File: config.mk
export PLATFORM = ihp-sg13g2
export DESIGN_NAME = vga_sequenceur
export DESIGN_NICKNAME = d
export VERILOG_FILES = /design/src/rtl/vga_pkg.sv /design/src/rtl/vga_compteurs.sv /design/src/rtl/vga_sequenceur.sv
export SDC_FILE = /design/constraint.sdc
export NUM_CORES = 1
export LEC_CHECK = 0
export ABC_AREA = 1
export BUFFER_PORTS_ARGS = -buffer_cell sg13g2_buf_2
export CAP_MARGIN = 0
export CORE_MARGIN = 20
export CORE_UTILIZATION = 55
export CTS_BUF_LIST = sg13g2_buf_8
export DETAILED_ROUTE_END_ITERATION = 10
export GPL_TIMING_DRIVEN = 0
export HOLD_SLACK_MARGIN = 0.05
export PLACE_DENSITY_LB_ADDON = 0.12
export SLEW_MARGIN = 20
export SYNTH_ARGS = -nofsm -noshare
export SYNTH_HDL_FRONTEND = slang
export SYNTH_SLANG_ARGS = --single-unit
File: constraint.sdc
create_clock -name clk -period 2.94 [get_ports clk]
set_clock_uncertainty 0.15 [all_clocks]
set_input_delay 0.588 -clock clk [delete_from_list [all_inputs] [get_ports clk]]
set_output_delay 0.588 -clock clk [all_outputs]
set_load 0.005 [all_outputs]
File: src/rtl/vga_pkg.sv
// vga_pkg: shared timing constants, colour constants, layer indices and the
// layer priority function used by the VGA sequencer (vga_sequenceur).
package vga_pkg;

  // 640x480 @ 60 Hz timing defaults
  localparam int DEF_H_VISIBLE = 640;
  localparam int DEF_H_FRONT   = 16;
  localparam int DEF_H_SYNC    = 96;
  localparam int DEF_H_BACK    = 48;
  localparam int DEF_V_VISIBLE = 480;
  localparam int DEF_V_FRONT   = 10;
  localparam int DEF_V_SYNC    = 2;
  localparam int DEF_V_BACK    = 33;
  localparam int DEF_H_TOTAL   = DEF_H_VISIBLE + DEF_H_FRONT + DEF_H_SYNC + DEF_H_BACK;
  localparam int DEF_V_TOTAL   = DEF_V_VISIBLE + DEF_V_FRONT + DEF_V_SYNC + DEF_V_BACK;

  typedef logic [4:0] couleur_t;

  localparam couleur_t NOIR        = 5'b00000;
  localparam couleur_t TRANSPARENT = 5'b00000;
  localparam couleur_t JAUNE       = 5'b11000;
  localparam couleur_t BLANC       = 5'b11111;

  // Bit positions of each layer in the mask
  localparam int COUCHE_CADRE    = 0;
  localparam int COUCHE_BRIQUES  = 1;
  localparam int COUCHE_RAQUETTE = 2;
  localparam int COUCHE_BALLE    = 3;

  // Fixed priority: balle > raquette > briques > cadre; zero means transparent.
  function automatic couleur_t arbitre(input couleur_t balle,
                                       input couleur_t raquette,
                                       input couleur_t briques,
                                       input couleur_t cadre);
    couleur_t res;
    if (balle != TRANSPARENT)         res = balle;
    else if (raquette != TRANSPARENT) res = raquette;
    else if (briques != TRANSPARENT)  res = briques;
    else if (cadre != TRANSPARENT)    res = cadre;
    else                              res = NOIR;
    return res;
  endfunction

endpackage

File: src/rtl/vga_compteurs.sv
// vga_compteurs: hpos/vpos raster counters with wrap logic and the one-clock
// fin_trame strobe marking the start of vertical blanking.
module vga_compteurs
  import vga_pkg::*;
#(
  parameter int H_TOTAL   = DEF_H_TOTAL,
  parameter int V_VISIBLE = DEF_V_VISIBLE,
  parameter int V_TOTAL   = DEF_V_TOTAL
) (
  input  logic        clk,
  input  logic        reset,
  input  logic        pix_en,
  output logic [10:0] hpos,
  output logic [10:0] vpos,
  output logic        fin_trame
);

  logic [10:0] hpos_reg;
  logic [10:0] vpos_reg;
  logic        arrivee_reg;
  logic        fin_trame_reg;
  logic        fin_ligne;
  logic        fin_image;
  logic        vers_blanking;

  assign fin_ligne     = (hpos_reg == 11'(H_TOTAL - 1));
  assign fin_image     = (vpos_reg == 11'(V_TOTAL - 1));
  assign vers_blanking = fin_ligne && (vpos_reg == 11'(V_VISIBLE - 1));

  // Raster counters: hpos wraps every line, vpos steps on each hpos wrap
  always_ff @(posedge clk or posedge reset) begin
    if (reset) begin
      hpos_reg <= '0;
      vpos_reg <= '0;
    end else if (pix_en) begin
      if (fin_ligne) begin
        hpos_reg <= '0;
        vpos_reg <= fin_image ? 11'd0 : vpos_reg + 11'd1;
      end else begin
        hpos_reg <= hpos_reg + 11'd1;
      end
    end
  end

  // arrivee_reg flags the first clock at (0, V_VISIBLE); fin_trame follows one
  // clock later so it lines up with the registered pixel outputs of that pixel.
  // Driven by the transition, not the position, so a stall cannot repeat it.
  always_ff @(posedge clk or posedge reset) begin
    if (reset) begin
      arrivee_reg   <= 1'b0;
      fin_trame_reg <= 1'b0;
    end else begin
      arrivee_reg   <= pix_en && vers_blanking;
      fin_trame_reg <= arrivee_reg;
    end
  end

  assign hpos      = hpos_reg;
  assign vpos      = vpos_reg;
  assign fin_trame = fin_trame_reg;

endmodule

File: src/rtl/vga_sequenceur.sv
// vga_sequenceur: 640x480 VGA pixel pipeline sequencer. Drives the raster
// counters, arbitrates the four layer colours and registers colour, syncs and
// visible together. Optional VGA_MASQUE_EN adds a per-frame layer mask input.
module vga_sequenceur
  import vga_pkg::*;
#(
  parameter int H_VISIBLE = DEF_H_VISIBLE,
  parameter int H_FRONT   = DEF_H_FRONT,
  parameter int H_SYNC    = DEF_H_SYNC,
  parameter int H_BACK    = DEF_H_BACK,
  parameter int V_VISIBLE = DEF_V_VISIBLE,
  parameter int V_FRONT   = DEF_V_FRONT,
  parameter int V_SYNC    = DEF_V_SYNC,
  parameter int V_BACK    = DEF_V_BACK
) (
  input  logic        clk,
  input  logic        reset,
  input  logic        pix_en,
  output logic [10:0] hpos,
  output logic [10:0] vpos,
  input  logic [4:0]  couleur_cadre,
  input  logic [4:0]  couleur_briques,
  input  logic [4:0]  couleur_raquette,
  input  logic [4:0]  couleur_balle,
`ifdef VGA_MASQUE_EN
  input  logic [3:0]  masque_in,
`endif
  output logic [4:0]  couleur,
  output logic        hsync_n,
  output logic        vsync_n,
  output logic        visible,
  output logic        fin_trame
);

  localparam int H_TOTAL  = H_VISIBLE + H_FRONT + H_SYNC + H_BACK;
  localparam int V_TOTAL  = V_VISIBLE + V_FRONT + V_SYNC + V_BACK;
  localparam int HS_DEBUT = H_VISIBLE + H_FRONT;
  localparam int HS_FIN   = HS_DEBUT + H_SYNC;
  localparam int VS_DEBUT = V_VISIBLE + V_FRONT;
  localparam int VS_FIN   = VS_DEBUT + V_SYNC;

  vga_compteurs #(
    .H_TOTAL   (H_TOTAL),
    .V_VISIBLE (V_VISIBLE),
    .V_TOTAL   (V_TOTAL)
  ) u_compteurs (
    .clk       (clk),
    .reset     (reset),
    .pix_en    (pix_en),
    .hpos      (hpos),
    .vpos      (vpos),
    .fin_trame (fin_trame)
  );

  logic [3:0] masque;

`ifdef VGA_MASQUE_EN
  logic [3:0] masque_reg;
  logic       debut_trame;

  assign debut_trame = pix_en && (hpos == 11'(H_TOTAL - 1)) && (vpos == 11'(V_TOTAL - 1));

  // Mask reloads only on the wrap to (0,0) so a frame never mixes two masks
  always_ff @(posedge clk or posedge reset) begin
    if (reset)            masque_reg <= 4'b1111;
    else if (debut_trame) masque_reg <= masque_in;
  end

  assign masque = masque_reg;
`else
  assign masque = 4'b1111;
`endif

  logic [3:0][4:0] couches;
  logic [3:0][4:0] couches_masquees;

  assign couches[COUCHE_CADRE]    = couleur_cadre;
  assign couches[COUCHE_BRIQUES]  = couleur_briques;
  assign couches[COUCHE_RAQUETTE] = couleur_raquette;
  assign couches[COUCHE_BALLE]    = couleur_balle;

  // A disabled layer looks transparent to the arbiter
  generate
    for (genvar gi = 0; gi < 4; gi++) begin : g_masque
      assign couches_masquees[gi] = masque[gi] ? couches[gi] : TRANSPARENT;
    end
  endgenerate

  logic       act;
  logic [4:0] couleur_next;
  logic       hsync_n_next;
  logic       vsync_n_next;
  logic [4:0] couleur_reg;
  logic       hsync_n_reg;
  logic       vsync_n_reg;
  logic       visible_reg;

  // Next pixel values decoded from the current raster position
  always_comb begin
    act          = (hpos < 11'(H_VISIBLE)) && (vpos < 11'(V_VISIBLE));
    couleur_next = NOIR;
    if (act) begin
      couleur_next = arbitre(couches_masquees[COUCHE_BALLE],
                             couches_masquees[COUCHE_RAQUETTE],
                             couches_masquees[COUCHE_BRIQUES],
                             couches_masquees[COUCHE_CADRE]);
    end
    hsync_n_next = !((hpos >= 11'(HS_DEBUT)) && (hpos < 11'(HS_FIN)));
    vsync_n_next = !((vpos >= 11'(VS_DEBUT)) && (vpos < 11'(VS_FIN)));
  end

  // Output stage: one pix_en of latency, all outputs describe the same pixel
  always_ff @(posedge clk or posedge reset) begin
    if (reset) begin
      couleur_reg <= NOIR;
      hsync_n_reg <= 1'b1;
      vsync_n_reg <= 1'b1;
      visible_reg <= 1'b0;
    end else if (pix_en) begin
      couleur_reg <= couleur_next;
      hsync_n_reg <= hsync_n_next;
      vsync_n_reg <= vsync_n_next;
      visible_reg <= act;
    end
  end

  assign couleur = couleur_reg;
  assign hsync_n = hsync_n_reg;
  assign vsync_n = vsync_n_reg;
  assign visible = visible_reg;

endmodule

File: ihp-sg13g2_excerpts/config.mk
# From ihp-sg13g2/config.mk (excerpt)
# A value set with ?= is a default, which the design's own settings replace.
export DONT_USE_CELLS += \
sg13g2_lgcp_1 \
sg13g2_sighold \
sg13g2_slgcp_1 \
sg13g2_dfrbp_2
export MIN_ROUTING_LAYER    ?= Metal2
export MAX_ROUTING_LAYER    ?= Metal5
File: ihp-sg13g2_excerpts/tech.lef
# From ihp-sg13g2/lef/sg13g2_tech.lef (excerpt)
LAYER Metal2
  TYPE ROUTING ;
  DIRECTION VERTICAL ;
  PITCH 0.48 ;
  WIDTH 0.20 ;
END Metal2
LAYER Metal3
  TYPE ROUTING ;
  DIRECTION HORIZONTAL ;
  PITCH 0.42 ;
  WIDTH 0.20 ;
END Metal3
LAYER Metal4
  TYPE ROUTING ;
  DIRECTION VERTICAL ;
  PITCH 0.48 ;
  WIDTH 0.20 ;
END Metal4
LAYER Metal5
  TYPE ROUTING ;
  DIRECTION HORIZONTAL ;
  PITCH 0.42 ;
  WIDTH 0.20 ;
END Metal5
# From ihp-sg13g2/lef/sg13g2_stdcell.lef (excerpt)
SITE CoreSite
  CLASS CORE ;
  SIZE 0.48 BY 3.78 ;
END CoreSite
File: ihp-sg13g2_excerpts/setRC.tcl
# From ihp-sg13g2/setRC.tcl (excerpt)
# kohm/um and pF/um, for estimates until the routed wires are extracted.
set_layer_rc -layer Metal2 -resistance 2.53519E-03 -capacitance 1.69121E-04
set_layer_rc -layer Metal3 -resistance 1.54329E-03 -capacitance 1.82832E-04
set_layer_rc -layer Metal4 -resistance 6.31424E-04 -capacitance 1.66454E-04
set_layer_rc -layer Metal5 -resistance 6.84051E-04 -capacitance 8.57431E-05
set_wire_rc -signal -resistance 2.07259E-03 -capacitance 1.73072E-04
set_wire_rc -clock -resistance 2.48603E-03 -capacitance 1.44812E-04
File: ihp-sg13g2_excerpts/cells.lib
/* An excerpt, not the whole library; the values are those that the flow read. It holds, for a
   selection of cell families, the type with the most instances after synthesis of the first run. It
   also covers part of the worst setup path after layout of the first run. Delay tables are given
   for some arcs of that path. Other cells, attributes and tables are omitted. */
/* ihp-sg13g2/lib/sg13g2_stdcell_typ_1p20V_25C.lib */
library (sg13g2_stdcell_typ_1p20V_25C) {
  delay_model : table_lookup;
  capacitive_load_unit (1,pf);
  leakage_power_unit : "1pW";
  time_unit : "1ns";
  voltage_unit : "1V";
  input_threshold_pct_fall : 50;
  input_threshold_pct_rise : 50;
  nom_temperature : 25;
  nom_voltage : 1.2;
  output_threshold_pct_fall : 50;
  output_threshold_pct_rise : 50;
  slew_lower_threshold_pct_fall : 20;
  slew_lower_threshold_pct_rise : 20;
  slew_upper_threshold_pct_fall : 80;
  slew_upper_threshold_pct_rise : 80;
  operating_conditions (sg13g2_stdcell_typ_1p20V_25C) {
    process : 1;
    temperature : 25;
    voltage : 1.2;
  }
  lu_table_template (TIMING_DELAY_7x7ds1) {
    variable_1 : input_net_transition;
    variable_2 : total_output_net_capacitance;
  }
  cell (sg13g2_buf_8) {
    area : 23.5872;
    pin (X) {
      direction : "output";
      function : "A";
      timing () {
        related_pin : "A";
        timing_sense : positive_unate;
        timing_type : combinational;
        cell_rise (TIMING_DELAY_7x7ds1) {
          index_1 ("0.0186, 0.0966, 0.174, 0.3294, 0.6408, 1.263, 2.5074");
          index_2 ("0.001, 0.1872, 0.312, 0.5184, 0.864, 1.44, 2.4");
          values ( \
            "0.0558704, 0.128711, 0.172578, 0.244419, 0.365035, 0.565099, 0.898737", \
            "0.0936785, 0.167695, 0.211413, 0.283443, 0.403843, 0.604508, 0.938082", \
            "0.118276, 0.194256, 0.23788, 0.309986, 0.430223, 0.630608, 0.964049", \
            "0.153844, 0.234287, 0.277558, 0.348997, 0.468887, 0.668695, 1.00243", \
            "0.202884, 0.292883, 0.335451, 0.406911, 0.526009, 0.725633, 1.05896", \
            "0.269509, 0.377137, 0.419155, 0.489546, 0.608051, 0.806617, 1.13888", \
            "0.359444, 0.487487, 0.536873, 0.606497, 0.725066, 0.923544, 1.25452" \
          );
        }
      }
    }
    pin (A) {
      direction : "input";
      capacitance : 0.00856578;
    }
  }
  cell (sg13g2_dfrbpq_1) {
    area : 48.9888;
    cell_leakage_power : 510.516;
    pin (Q) {
      direction : "output";
      function : "IQ";
    }
    pin (CLK) {
      direction : "input";
      capacitance : 0.00276968;
    }
    pin (D) {
      direction : "input";
      capacitance : 0.00141962;
    }
    pin (RESET_B) {
      direction : "input";
      capacitance : 0.00508666;
    }
    ff (IQ,IQN) {
      clear : "RESET_B'";
      clocked_on : "CLK";
      next_state : "D";
    }
  }
  cell (sg13g2_inv_1) {
    area : 5.4432;
    cell_leakage_power : 63.0032;
    pin (Y) {
      direction : "output";
      function : "!(A)";
    }
    pin (A) {
      direction : "input";
      capacitance : 0.00286745;
    }
  }
  cell (sg13g2_nand2_1) {
    area : 7.2576;
    cell_leakage_power : 81.2456;
    pin (Y) {
      direction : "output";
      function : "!(A*B)";
    }
    pin (A) {
      direction : "input";
      capacitance : 0.00288593;
    }
    pin (B) {
      direction : "input";
      capacitance : 0.00297812;
    }
  }
  cell (sg13g2_nand2_2) {
    area : 10.8864;
    pin (Y) {
      direction : "output";
      function : "!(A*B)";
      timing () {
        related_pin : "A";
        timing_sense : negative_unate;
        timing_type : combinational;
        cell_fall (TIMING_DELAY_7x7ds1) {
          index_1 ("0.0186, 0.0966, 0.174, 0.3294, 0.6408, 1.263, 2.5074");
          index_2 ("0.001, 0.0468, 0.078, 0.1296, 0.216, 0.36, 0.6");
          values ( \
            "0.027759, 0.128487, 0.194985, 0.3049, 0.488909, 0.795165, 1.30555", \
            "0.0486642, 0.169885, 0.237191, 0.347275, 0.531201, 0.837848, 1.34838", \
            "0.0604594, 0.205843, 0.277278, 0.388975, 0.572965, 0.879277, 1.39052", \
            "0.0763355, 0.262417, 0.345925, 0.467489, 0.655471, 0.962134, 1.4726", \
            "0.099341, 0.346731, 0.452737, 0.598365, 0.809961, 1.12933, 1.64114", \
            "0.131764, 0.467953, 0.607116, 0.796369, 1.05556, 1.42464, 1.97195", \
            "0.178595, 0.631576, 0.82412, 1.07624, 1.41814, 1.88283, 2.53313" \
          );
        }
      }
    }
    pin (A) {
      direction : "input";
      capacitance : 0.00559162;
    }
    pin (B) {
      direction : "input";
      capacitance : 0.00571313;
    }
  }
  cell (sg13g2_nor2_1) {
    area : 7.2576;
    cell_leakage_power : 82.9235;
    pin (Y) {
      direction : "output";
      function : "!(A+B)";
    }
    pin (A) {
      direction : "input";
      capacitance : 0.00304068;
    }
    pin (B) {
      direction : "input";
      capacitance : 0.00291906;
    }
  }
  cell (sg13g2_nor3_1) {
    area : 9.072;
    pin (Y) {
      direction : "output";
      function : "!(A+B+C)";
      timing () {
        related_pin : "C";
        timing_sense : negative_unate;
        timing_type : combinational;
        cell_rise (TIMING_DELAY_7x7ds1) {
          index_1 ("0.0186, 0.0966, 0.174, 0.3294, 0.6408, 1.263, 2.5074");
          index_2 ("0.001, 0.0234, 0.039, 0.0648, 0.108, 0.18, 0.3");
          values ( \
            "0.05497, 0.255903, 0.392517, 0.618077, 0.995398, 1.62475, 2.67217", \
            "0.079928, 0.28532, 0.42247, 0.648649, 1.02742, 1.6559, 2.70405", \
            "0.0963977, 0.315647, 0.452484, 0.678887, 1.0568, 1.68655, 2.73439", \
            "0.11943, 0.375461, 0.516709, 0.74326, 1.12112, 1.75048, 2.79877", \
            "0.152682, 0.473243, 0.633798, 0.873176, 1.25466, 1.88333, 2.93113", \
            "0.200094, 0.611651, 0.809913, 1.09075, 1.50509, 2.14683, 3.19143", \
            "0.268871, 0.802406, 1.05985, 1.41127, 1.91209, 2.6306, 3.7215" \
          );
        }
      }
    }
    pin (A) {
      direction : "input";
      capacitance : 0.00301098;
    }
    pin (B) {
      direction : "input";
      capacitance : 0.00302226;
    }
    pin (C) {
      direction : "input";
      capacitance : 0.00289876;
    }
  }
  cell (sg13g2_xnor2_1) {
    area : 14.5152;
    cell_leakage_power : 194.767;
    pin (Y) {
      direction : "output";
      function : "!(A^B)";
    }
    pin (A) {
      direction : "input";
      capacitance : 0.00562179;
    }
    pin (B) {
      direction : "input";
      capacitance : 0.00508831;
    }
  }
}
The excerpt's cells in the synthesized netlist of the first run
- cells by type (library cell ; count ; area of all instances (µm²)):
    nand2_1 ; 55 ; 399.2
    inv_1 ; 39 ; 212.3
    dfrbpq_1 ; 32 ; 1567.6
    nor2_1 ; 16 ; 116.1
    nor3_1 ; 11 ; 99.8
    xnor2_1 ; 9 ; 130.6
    nand2_2 ; 5 ; 54.4
    buf_8 ; 1 ; 23.6
    other types (17) ; 52 ; 544.3
    all cells ; 220 ; 3147.9

Worst setup path after layout of the first run, arc by arc
Extracted parasitics: loads include the wires, and delays are computed at the effective capacitance, not at the whole load.
- path type: input to register
- arrival at the input port: 0.5880 ns
- arc by arc (library cell ; timing arc ; edges ; wire delay to the input (ns) ; input transition (ns) ; load capacitance (pF) ; cell delay (ns) ; arrival at the output (ns)):
    buf_8 ; A -> X ; rise -> rise ; 0.0001 ; 0.0002 ; 0.0336 ; 0.0596 ; 0.6477
    nand3_1 ; A -> Y ; rise -> fall ; 0.0002 ; 0.0283 ; 0.0191 ; 0.1586 ; 0.8065
    nor2_2 ; B -> Y ; fall -> rise ; 0.0002 ; 0.1781 ; 0.0138 ; 0.1196 ; 0.9263
    nand2_2 ; A -> Y ; rise -> fall ; 0.0001 ; 0.0977 ; 0.0159 ; 0.0882 ; 1.0147
    nor2_2 ; B -> Y ; fall -> rise ; 0.0001 ; 0.0687 ; 0.0118 ; 0.0813 ; 1.0961
    nand2b_2 ; B -> Y ; rise -> fall ; 0.0001 ; 0.0712 ; 0.0329 ; 0.1215 ; 1.2177
    nor2_2 ; B -> Y ; fall -> rise ; 0.0006 ; 0.1144 ; 0.0179 ; 0.1187 ; 1.3370
    nand2_2 ; A -> Y ; rise -> fall ; 0.0002 ; 0.1023 ; 0.0108 ; 0.0759 ; 1.4131
    nor3_1 ; C -> Y ; fall -> rise ; 0.0001 ; 0.0561 ; 0.0047 ; 0.1002 ; 1.5134
- arrival time: 1.5134 ns
- required time: 2.8143 ns
- slack: 1.3009 ns

==> impl_metrics.py, run 1 <==
metrics = {
    "outcome": {
        "status": "complete, no violations",
    },
    "route": {
        "vias_per_cell": 5.462,
        "wire_per_inst_um": 20.96,
        "drcViolationCount": 0,
        "drtIter0Drc": 84,
        "drt-total-wl_um": 6036,
        "dr.pass1.iters": 4,
        "ant_nets": 0,
        "vias": 1573,
    },
    "grt": {
        "grt-ovfl-total": 0,
        "grt_pass1_wl_um": 9871,
        "grt_pass1_vias": 1632,
        "grtUsageTotal": 0.06633,
        "grt_max_degree": 9,
        "grt_antenna_before_repair": 0,
    },
    "run": {
        "cap_violations": 0,
    },
    "sta": {
        "fin_crit_sh": 0.5575,
        "drv_fanout": 0,
        "worst_pin_slew_ns": 0.3885,
        "drv_slew": 0,
        "finalHoldViolCount": 0,
        "slew_headroom": 0.8451,
        "fin_setup_tns_ns": 0,
        "rsz0062_at_grt": "false",
        "finalSetupViolations": 0,
        "max_freq_ghz": 0.6101,
        "post-route-min-period_ns": 1.639,
    },
    "setup_path": {
        "required_ns": 2.81,
        "r2r_start": "u_compteurs.hpos[0]",
        "end_kind": "flop",
        "cp_max_fo": 7,
        "crit_start": "pix_en",
        "crit_path_max_incr_delay_ns": 0.16,
        "critPathArrivalTime_ns": 1.51,
        "crit_top_cell": "nor2_2",
        "start_kind": "input pin",
        "critical_path_buf_inv_count": 1,
        "path_cells": "buf_8 > nand3_1 > nor2_2 > nand2_2 > nor2_2 > nand2b_2 > nor2_2 > nand2_2 > nor3_1",
        "path_class": "input pin to flop",
        "critical-path-top-delay-family": "simple AND/OR/NAND/NOR gates",
        "crit_slowest_cell": "nand3_1",
    },
    "clocking": {
        "clock_path_buffers": 2,
        "clock-sinks": 32,
        "postCtsSetupBuffers": 0,
        "cts_hold_buf": 1,
        "clk_pin_slew_ns": 0.02,
        "cts_resized": 0,
        "h-tree-depth": 3,
        "insertion_delay_ns": 0.16,
        "cts_tree": "done",
        "cts-root-buf": "buf_8",
        "cts_buffers": 9,
    },
    "synth": {
        "avgSynthCellArea_um2": 14.31,
        "yosys-top-cells-area": "dfrbpq_1 (50%), nand2_1 (13%), inv_1 (6.7%)",
        "synthCells": 220,
        "ys_ff_latch": 32,
        "ys_seq_area_frac": 0.4980,
        "synth_top_cell_by_area": "dfrbpq_1",
        "synth_warnings": 1,
        "synth_nets": 243,
        "synth_area_um2": 3148,
        "synth_cell_types": 25,
        "synth_top_area_share": 0.4980,
    },
    "pwr": {
        "power_density_nw_per_um2": 296.7,
        "p_leak_uw": 0.1142,
        "power.total_uw": 1155,
        "peakVddDrop_mv": 4.814,
    },
    "floorplan": {
        "tapCellCount": 0,
        "start_util": 0.5816,
        "coreArea_um2": 5412,
        "ios": 54,
        "design.die.area_um2": 13380,
        "die_w_um": 115.7,
        "fp.dieH_um": 115.7,
        "row_count": 19,
    },
    "placed_design": {
        "io_buffers": 52,
        "gp_congestion": 0.5449,
        "post-dp-hpwl_um": 4947,
    },
    "min_path": {
        "hp-start": "couleur[2]",
        "hp-class": "flop to flop",
    },
    "finish": {
        "final_cell_mix": "nand2_1 (55), buf_2 (52), inv_1 (39), dfrbpq_1 (32), nand3_1 (18)",
        "final_nets": 313,
        "antenna_cells": 0,
        "layout_commonest_cell": "nand2_1",
        "syn2layout_area_growth_pct": 23.63,
        "drive_above_1_share": 0.2604,
        "fill_cells": 276,
    },
}
## through the flow
stage          setup WS, ns    util  instances  area [um^2]  hold WS, ns
5_1_grt               1.167  0.7191        288         3892       0.1594
6_report              1.301  0.7191        288         3892       0.1403
2_1_floorplan         1.337       -        220         3148      0.03358
3_5_place_dp          1.145  0.6768        278         3663      0.03724
3_3_place_gp          1.178  0.6688        272         3620      0.03497
4_1_cts               1.317  0.7191        288         3892       0.1415
## cell type report
cell class	instances	area, um^2	share of cell area
plain buffers	1	23.59	0.006061
clock buffers	9	212.3	0.05455
repair buffers	59	531.6	0.1366
inverters	39	212.3	0.05455
multi-input cells	148	1344	0.3455
flip-flops and latches	32	1568	0.4028
## final timing paths
path                                                end  slack [ns]  cells past startpoint
worst max-delay path            u_compteurs.arrivee_reg        1.30                      9
worst min-delay path                         couleur[2]        0.14                      2
worst max register to register  u_compteurs.arrivee_reg        1.51                      8
worst min register to register               couleur[2]        0.14                      2
max in group asynchronous           u_compteurs.hpos[5]        1.48                      5
min in group asynchronous           u_compteurs.vpos[3]        0.60                      3
## kinds of logic after synthesis
group                  after synthesis  share of synthesized area
AND/OR/NAND/NOR                    124                     0.3389
buffers and inverters               40                    0.07493
flip-flops                          32                     0.4980
AO/OA/AOI/OAI                       14                    0.04206
XOR/XNOR                            10                    0.04611
## synthesized netlist by cell type
| master | n |
|---|---|
| inv_1 | 39 |
| nand3_1 | 18 |
| nor2b_1 | 2 |
| a21oi_1 | 4 |
| nor2_2 | 4 |
| dfrbpq_1 | 32 |
| nand2_2 | 5 |
| nor3_1 | 11 |
| and2_1 | 1 |
| nor4_1 | 2 |
| nor2_1 | 16 |
| buf_8 | 1 |
| xnor2_1 | 9 |
| xor2_1 | 1 |
| a22oi_1 | 1 |
| nand4_1 | 3 |
| nor4_2 | 2 |
| a21o_1 | 1 |
| nand2b_2 | 1 |
| o21ai_1 | 8 |
| nand2b_1 | 1 |
| nand2_1 | 55 |
| nor3_2 | 1 |
| nand3b_1 | 1 |
| and3_1 | 1 |
## tightest hold or removal path, stage by stage, from the launching register on
cell and delay [ns]:
dfrbpq_1 0.17, nand2_1 0.04, nand2_1 0.04
## layer usage
metal,track usage,wire (um)
Metal2,0.1697,3232
Metal4,0,105
Metal5,0,0
Metal3,0.1041,2698
## report_power, final
group | switching [uW] | internal, uW
Combinational | 66.5 | 64.1
Sequential | 38.0 | 652
Clock | 111 | 224
Total | 215 | 940
(Power assumes the default switching activity.)
==> inputs of run 2 (changes only) <==
- ABC_AREA: 1 -> 0
- CORE_UTILIZATION: 55 -> 53
- clock period: 2.94 -> 1.55 ns (I/O delays scaled with it)
==> impl_metrics.py, run 2 <==
metrics = {
    "outcome": {
        "status": "complete, no violations",
    },
    "setup_path": {
        "path_class": "flop to flop",
        "critPathArrivalTime_ns": 1.32,
        "required_ns": 1.43,
        "critical-path-top-delay-family": "simple AND/OR/NAND/NOR gates",
        "end_kind": "flop",
        "start_kind": "flop",
        "path_cells": "and2_1 > buf_1 > nand4_1 > nor4_1 > nor4_2",
        "critical_path_buf_inv_count": 1,
        "crit_slowest_cell": "nor4_1",
        "cp_max_fo": 8,
        "crit_path_max_incr_delay_ns": 0.33,
    },
    "synth": {
        "yosysMostFrequentCell": "dfrbpq_1",
        "synth_warnings": 1,
        "synth_top_area_share": 0.5370,
        "synth_nets": 187,
        "synth-main-ff-cell": "dfrbpq_1",
        "avgSynthCellArea_um2": 17.80,
        "synth_area_um2": 2919,
        "ys_ff_latch": 32,
        "ys_seq_area_frac": 0.5370,
        "yosys-top-cells-area": "dfrbpq_1 (54%), xnor2_1 (5.5%), nor4_1 (3.7%)",
        "synth_top_cell_by_area": "dfrbpq_1",
        "synthCells": 164,
        "synth_common_cells": "dfrbpq_1 (32), inv_1 (11), o21ai_1 (11), xnor2_1 (11)",
        "synth_cell_types": 26,
    },
    "pwr": {
        "peakVddDrop_mv": 13.49,
        "power_density_nw_per_um2": 606.4,
        "power.total_uw": 2240,
        "p_leak_uw": 0.1050,
    },
    "route": {
        "wl_metal2_um": 3338,
        "drcViolationCount": 0,
        "vias_per_cell": 6.277,
        "drtIter0Drc": 90,
        "vias": 1475,
        "dr.pass1.iters": 4,
        "ant_nets": 0,
        "wl_metal4_um": 318,
        "wl_metal3_um": 2584,
        "drt-total-wl_um": 6241,
        "wire_per_inst_um": 26.56,
    },
    "placed_design": {
        "post-dp-hpwl_um": 4904,
        "io_buffers": 53,
        "dp_slack_ns": -0.07712,
        "gp_congestion": 0.4980,
    },
    "finish": {
        "fill_cells": 242,
        "layout_commonest_cell": "buf_2",
        "antenna_cells": 0,
        "final_nets": 260,
        "syn2layout_area_growth_pct": 26.54,
        "drive_above_1_share": 0.2809,
        "final_cell_mix": "buf_2 (53), dfrbpq_1 (32), inv_1 (11), o21ai_1 (11), xnor2_1 (11)",
    },
    "sta": {
        "finalSetupViolations": 0,
        "drv_fanout": 0,
        "slew_headroom": 0.8548,
        "finalHoldViolCount": 0,
        "max_freq_ghz": 0.6940,
        "worst_pin_slew_ns": 0.3640,
        "worst_slack_ns": 0.1091,
        "fin_crit_sh": 0.9296,
        "rsz0062_at_grt": "false",
        "timing.hold.ws_ns": 0.1424,
        "drv_slew": 0,
        "post-route-min-period_ns": 1.441,
    },
    "grt": {
        "grt-ovfl-total": 0,
        "grt_antenna_before_repair": 0,
        "grt_pass1_wl_um": 9612,
        "grt_max_degree": 9,
        "grt_pass1_vias": 1455,
        "grtUsageTotal": 0.06981,
    },
    "floorplan": {
        "coreArea_um2": 5030,
        "row_count": 18,
        "die_w_um": 114.2,
        "fp.dieH_um": 114.2,
        "start_util": 0.5804,
        "tapCellCount": 0,
        "design.die.area_um2": 13050,
        "ios": 54,
    },
    "clocking": {
        "cts_tree": "done",
        "clock-sinks": 32,
        "cts_resized": 0,
        "clock_path_buffers": 2,
        "cts_buffers": 9,
        "cts-root-buf": "buf_8",
        "h-tree-depth": 3,
        "insertion_delay_ns": 0.17,
        "clk_pin_slew_ns": 0.02,
    },
    "min_path": {
        "hp-class": "flop to flop",
    },
    "run": {
        "cap_violations": 0,
    },
}
==> run 2: changes by cell type in the layout (fill, tap and decap cells not counted), moves of 5 or more <==
cell	delta
nor3_1	-5
inv_1	-28
nand3_1	-9
nand2_1	-47
xor2_1	+5
nor4_1	+8
a21o_1	+5
nor2_1	-6
nand2_2	-5
==> run 2: routing by layer <==
metal   vias to the layer above  GRT usage  share of wire
Metal1                      757          -              -
Metal2                      669     0.1889           0.53
Metal3                       49    0.09796           0.41
Metal4                        0   0.004506          0.051
Metal5                        -          0              0
==> run 2: final cells by class <==
type / count / area (um^2) / area share
multi-input cells: 118 / 1270 / 0.3438
clock buffers: 9 / 212.3 / 0.05747
repair buffers: 62 / 562.5 / 0.1523
flip-flops and latches: 32 / 1568 / 0.4244
plain buffers: 3 / 21.77 / 0.005894
inverters: 11 / 59.88 / 0.01621
==> run 2: worst min-delay path, delay by kind of cell, from the launching register on <==
kind            cells  cell delay (ns)
buf+inv             1             0.04
flops               1             0.16
compound gates      1             0.05
==> run 2: timing repair <==
action	CTS	global route
setup buffers	0	2
hold buffers	1	0
hold endpoints to repair	1	0
endpoints found under the setup margin	0	3
==> run 2: cell families after synthesis <==
logic type	count (synthesis)	share of synthesized area
XOR/XNOR	17	0.08453
buffers and inverters	14	0.02797
AO/OA/AOI/OAI	29	0.1006
multiplexers	2	0.01243
AND/OR/NAND/NOR	70	0.2374
flip-flops	32	0.5370
==> run 2: power by group <==
| group | internal, uW | switching (uW) |
|---|---|---|
| Clock | 424 | 222 |
| Sequential | 1240 | 80.3 |
| Combinational | 142 | 128 |
==> run 2: stage by stage <==
| step | setup TNS (ns) | util | instances | area (um^2) |
|---|---|---|---|---|
| final | 0 | 0.7345 | 235 | 3694 |
| after global routing | 0 | 0.7345 | 235 | 3694 |
| after CTS | 0 | 0.7302 | 233 | 3672 |
| after detailed placement | -0.2248 | 0.6847 | 223 | 3444 |
| after global placement | -0.04741 | 0.6760 | 217 | 3400 |
| after floorplan | 0 | - | 164 | 2919 |
==> run 2: path summary, 6_finish.rpt <==
kind / from / endpoint / slack [ns] / cells past startpoint
worst max-delay path: u_compteurs.vpos[2] / u_compteurs.vpos[9] / 0.11 / 5
worst min-delay path: hsync_n / hsync_n / 0.14 / 2
worst max register to register: u_compteurs.vpos[2] / u_compteurs.vpos[9] / 0.11 / 5
worst min register to register: hsync_n / hsync_n / 0.14 / 2
max in group asynchronous: reset / u_compteurs.vpos[5] / 0.38 / 5
min in group asynchronous: reset / u_compteurs.vpos[3] / 0.33 / 3
==> inputs of run 3 (changes only) <==
- RECOVER_POWER: unset -> 25
- TNS_END_PERCENT: unset -> 50
- clock period: 1.55 -> 1.65 ns (I/O delays scaled with it)
==> impl_metrics.py, run 3 (same netlist as run 2, synthesis figures left out) <==
metrics = {
    "outcome": {
        "status": "complete, no violations",
    },
    "sta": {
        "finalHoldViolCount": 0,
        "fin_setup_tns_ns": 0,
        "worst_pin_slew_ns": 0.3670,
        "max_freq_ghz": 0.6746,
        "finalSetupViolations": 0,
        "slew_headroom": 0.8536,
        "drv_fanout": 0,
        "drv_slew": 0,
        "fin_crit_sh": 0.8984,
        "post-route-min-period_ns": 1.482,
        "rsz0062_at_grt": "false",
    },
    "pwr": {
        "power.total_uw": 2090,
        "intPower_uw": 1692,
        "p_switching_uw": 397.4,
        "power_frac_seq": 0.594,
        "p_sw_frac": 0.1902,
        "clkPwrFrac": 0.291,
        "power_density_nw_per_um2": 571.3,
        "peakVddDrop_mv": 12.56,
        "p_leak_uw": 0.1060,
        "pwr-share-comb": 0.115,
    },
    "placed_design": {
        "placed_area_um2": 3444,
        "io_buffers": 53,
        "post-dp-hpwl_um": 4904,
        "gp_congestion": 0.4980,
    },
    "finish": {
        "syn2layout_area_growth_pct": 25.30,
        "drive_above_1_share": 0.2446,
        "antenna_cells": 0,
        "fill_cells": 248,
        "multi_input_area_um2": 1270,
        "final_cell_mix": "buf_2 (45), dfrbpq_1 (32), buf_1 (17)",
        "final_nets": 258,
        "layout_commonest_cell": "buf_2",
        "stdcell_area_um2": 3658,
        "utilization": 0.7273,
        "register_area_um2": 1568,
    },
    "route": {
        "drtIter0Drc": 90,
        "drcViolationCount": 0,
        "wire_per_inst_um": 26.47,
        "vias_per_cell": 6.339,
        "drt-total-wl_um": 6167,
        "ant_nets": 0,
        "vias": 1477,
        "dr.pass1.iters": 4,
    },
    "setup_path": {
        "start_kind": "input pin",
        "path_class": "input pin to flop",
        "required_ns": 1.54,
        "critPathArrivalTime_ns": 1.37,
        "end_kind": "flop",
        "cp_max_fo": 7,
    },
    "floorplan": {
        "fp.dieH_um": 114.2,
        "die_w_um": 114.2,
        "tapCellCount": 0,
        "coreArea_um2": 5030,
        "start_util": 0.5804,
        "row_count": 18,
        "design.die.area_um2": 13050,
        "ios": 54,
    },
    "clocking": {
        "postCtsSetupBuffers": 0,
        "cts_tree": "done",
        "clock-sinks": 32,
        "clk_pin_slew_ns": 0.02,
        "cts_resized": 0,
        "h-tree-depth": 3,
        "cts_buffers": 9,
        "clock_path_buffers": 2,
        "cts-root-buf": "buf_8",
        "insertion_delay_ns": 0.17,
    },
    "grt": {
        "grt_max_degree": 9,
        "grt-ovfl-total": 0,
        "grt_pass1_wl_um": 9612,
        "grtUsageTotal": 0.06981,
        "grt_pass1_vias": 1455,
        "grt_antenna_before_repair": 0,
    },
    "run": {
        "cap_violations": 0,
    },
    "min_path": {
        "hp-class": "flop to flop",
    },
}
run 3: changes by cell type in the layout (fill, tap and decap cells not counted):
cell   before  now
buf_2      53   45
buf_1      10   17
buf_4       1    0
run 3: per-layer routing:
metal	share of wire	global-route usage	vias up	wire [um]
Metal1	-	-	752	-
Metal2	0.53	0.1889	669	3258
Metal3	0.41	0.09796	56	2556
Metal4	0.057	0.004506	0	352
Metal5	0	0	-	0
run 3: area by class of cell:
cell class	instances	share of cell area
Multi-Input combinational cell	118	0.3472
Clock buffer	9	0.05804
Buffer	3	0.005952
Sequential cell	32	0.4286
Inverter	11	0.01637
Timing Repair Buffer	60	0.1438
run 3: path summary, 6_finish.rpt:
path                                           from              endpoint  slack [ns]  cells past startpoint
worst min-delay path                        hsync_n               hsync_n        0.14                      2
worst max register to register  u_compteurs.hpos[0]  u_compteurs.vpos[10]        0.18                      4
min in group asynchronous                     reset   u_compteurs.vpos[3]        0.35                      3
worst max-delay path                         pix_en  u_compteurs.vpos[10]        0.17                      5
worst min register to register              hsync_n               hsync_n        0.14                      2
max in group asynchronous                     reset   u_compteurs.vpos[5]        0.46                      5
run 3: repair_timing:
| item | 4_1_cts | 5_1_grt |
|---|---|---|
| setup endpoints to repair | 0 | 0 |
| hold endpoints to repair | 1 | 0 |
| hold buffers | 1 | 0 |
run 3: worst max-delay path, cell delays in order:
cell and delay, ns:
buf_2 0.10, nand4_1 0.33, or4_1 0.36, nor3_2 0.13, xor2_1 0.13
run 3: power groups by stage:
stage               logic (uW)  clock network (uW)  registers, uW
floorplan                  122                   0           1240
global placement           237                   0           1240
detailed placement         247                   0           1250
CTS                        248                 620           1240
global route               267                 649           1260
finish                     241                 608           1240
run 3: per-stage QoR:
stage	hold WS, ns	cells	setup WS, ns
global placement	0.03485	217	0.06708
floorplan	0.03358	164	0.3333
detailed placement	0.03504	223	0.002877
CTS	0.1495	233	0.1718
global route	0.1654	233	0.07776
finish	0.1407	233	0.1676
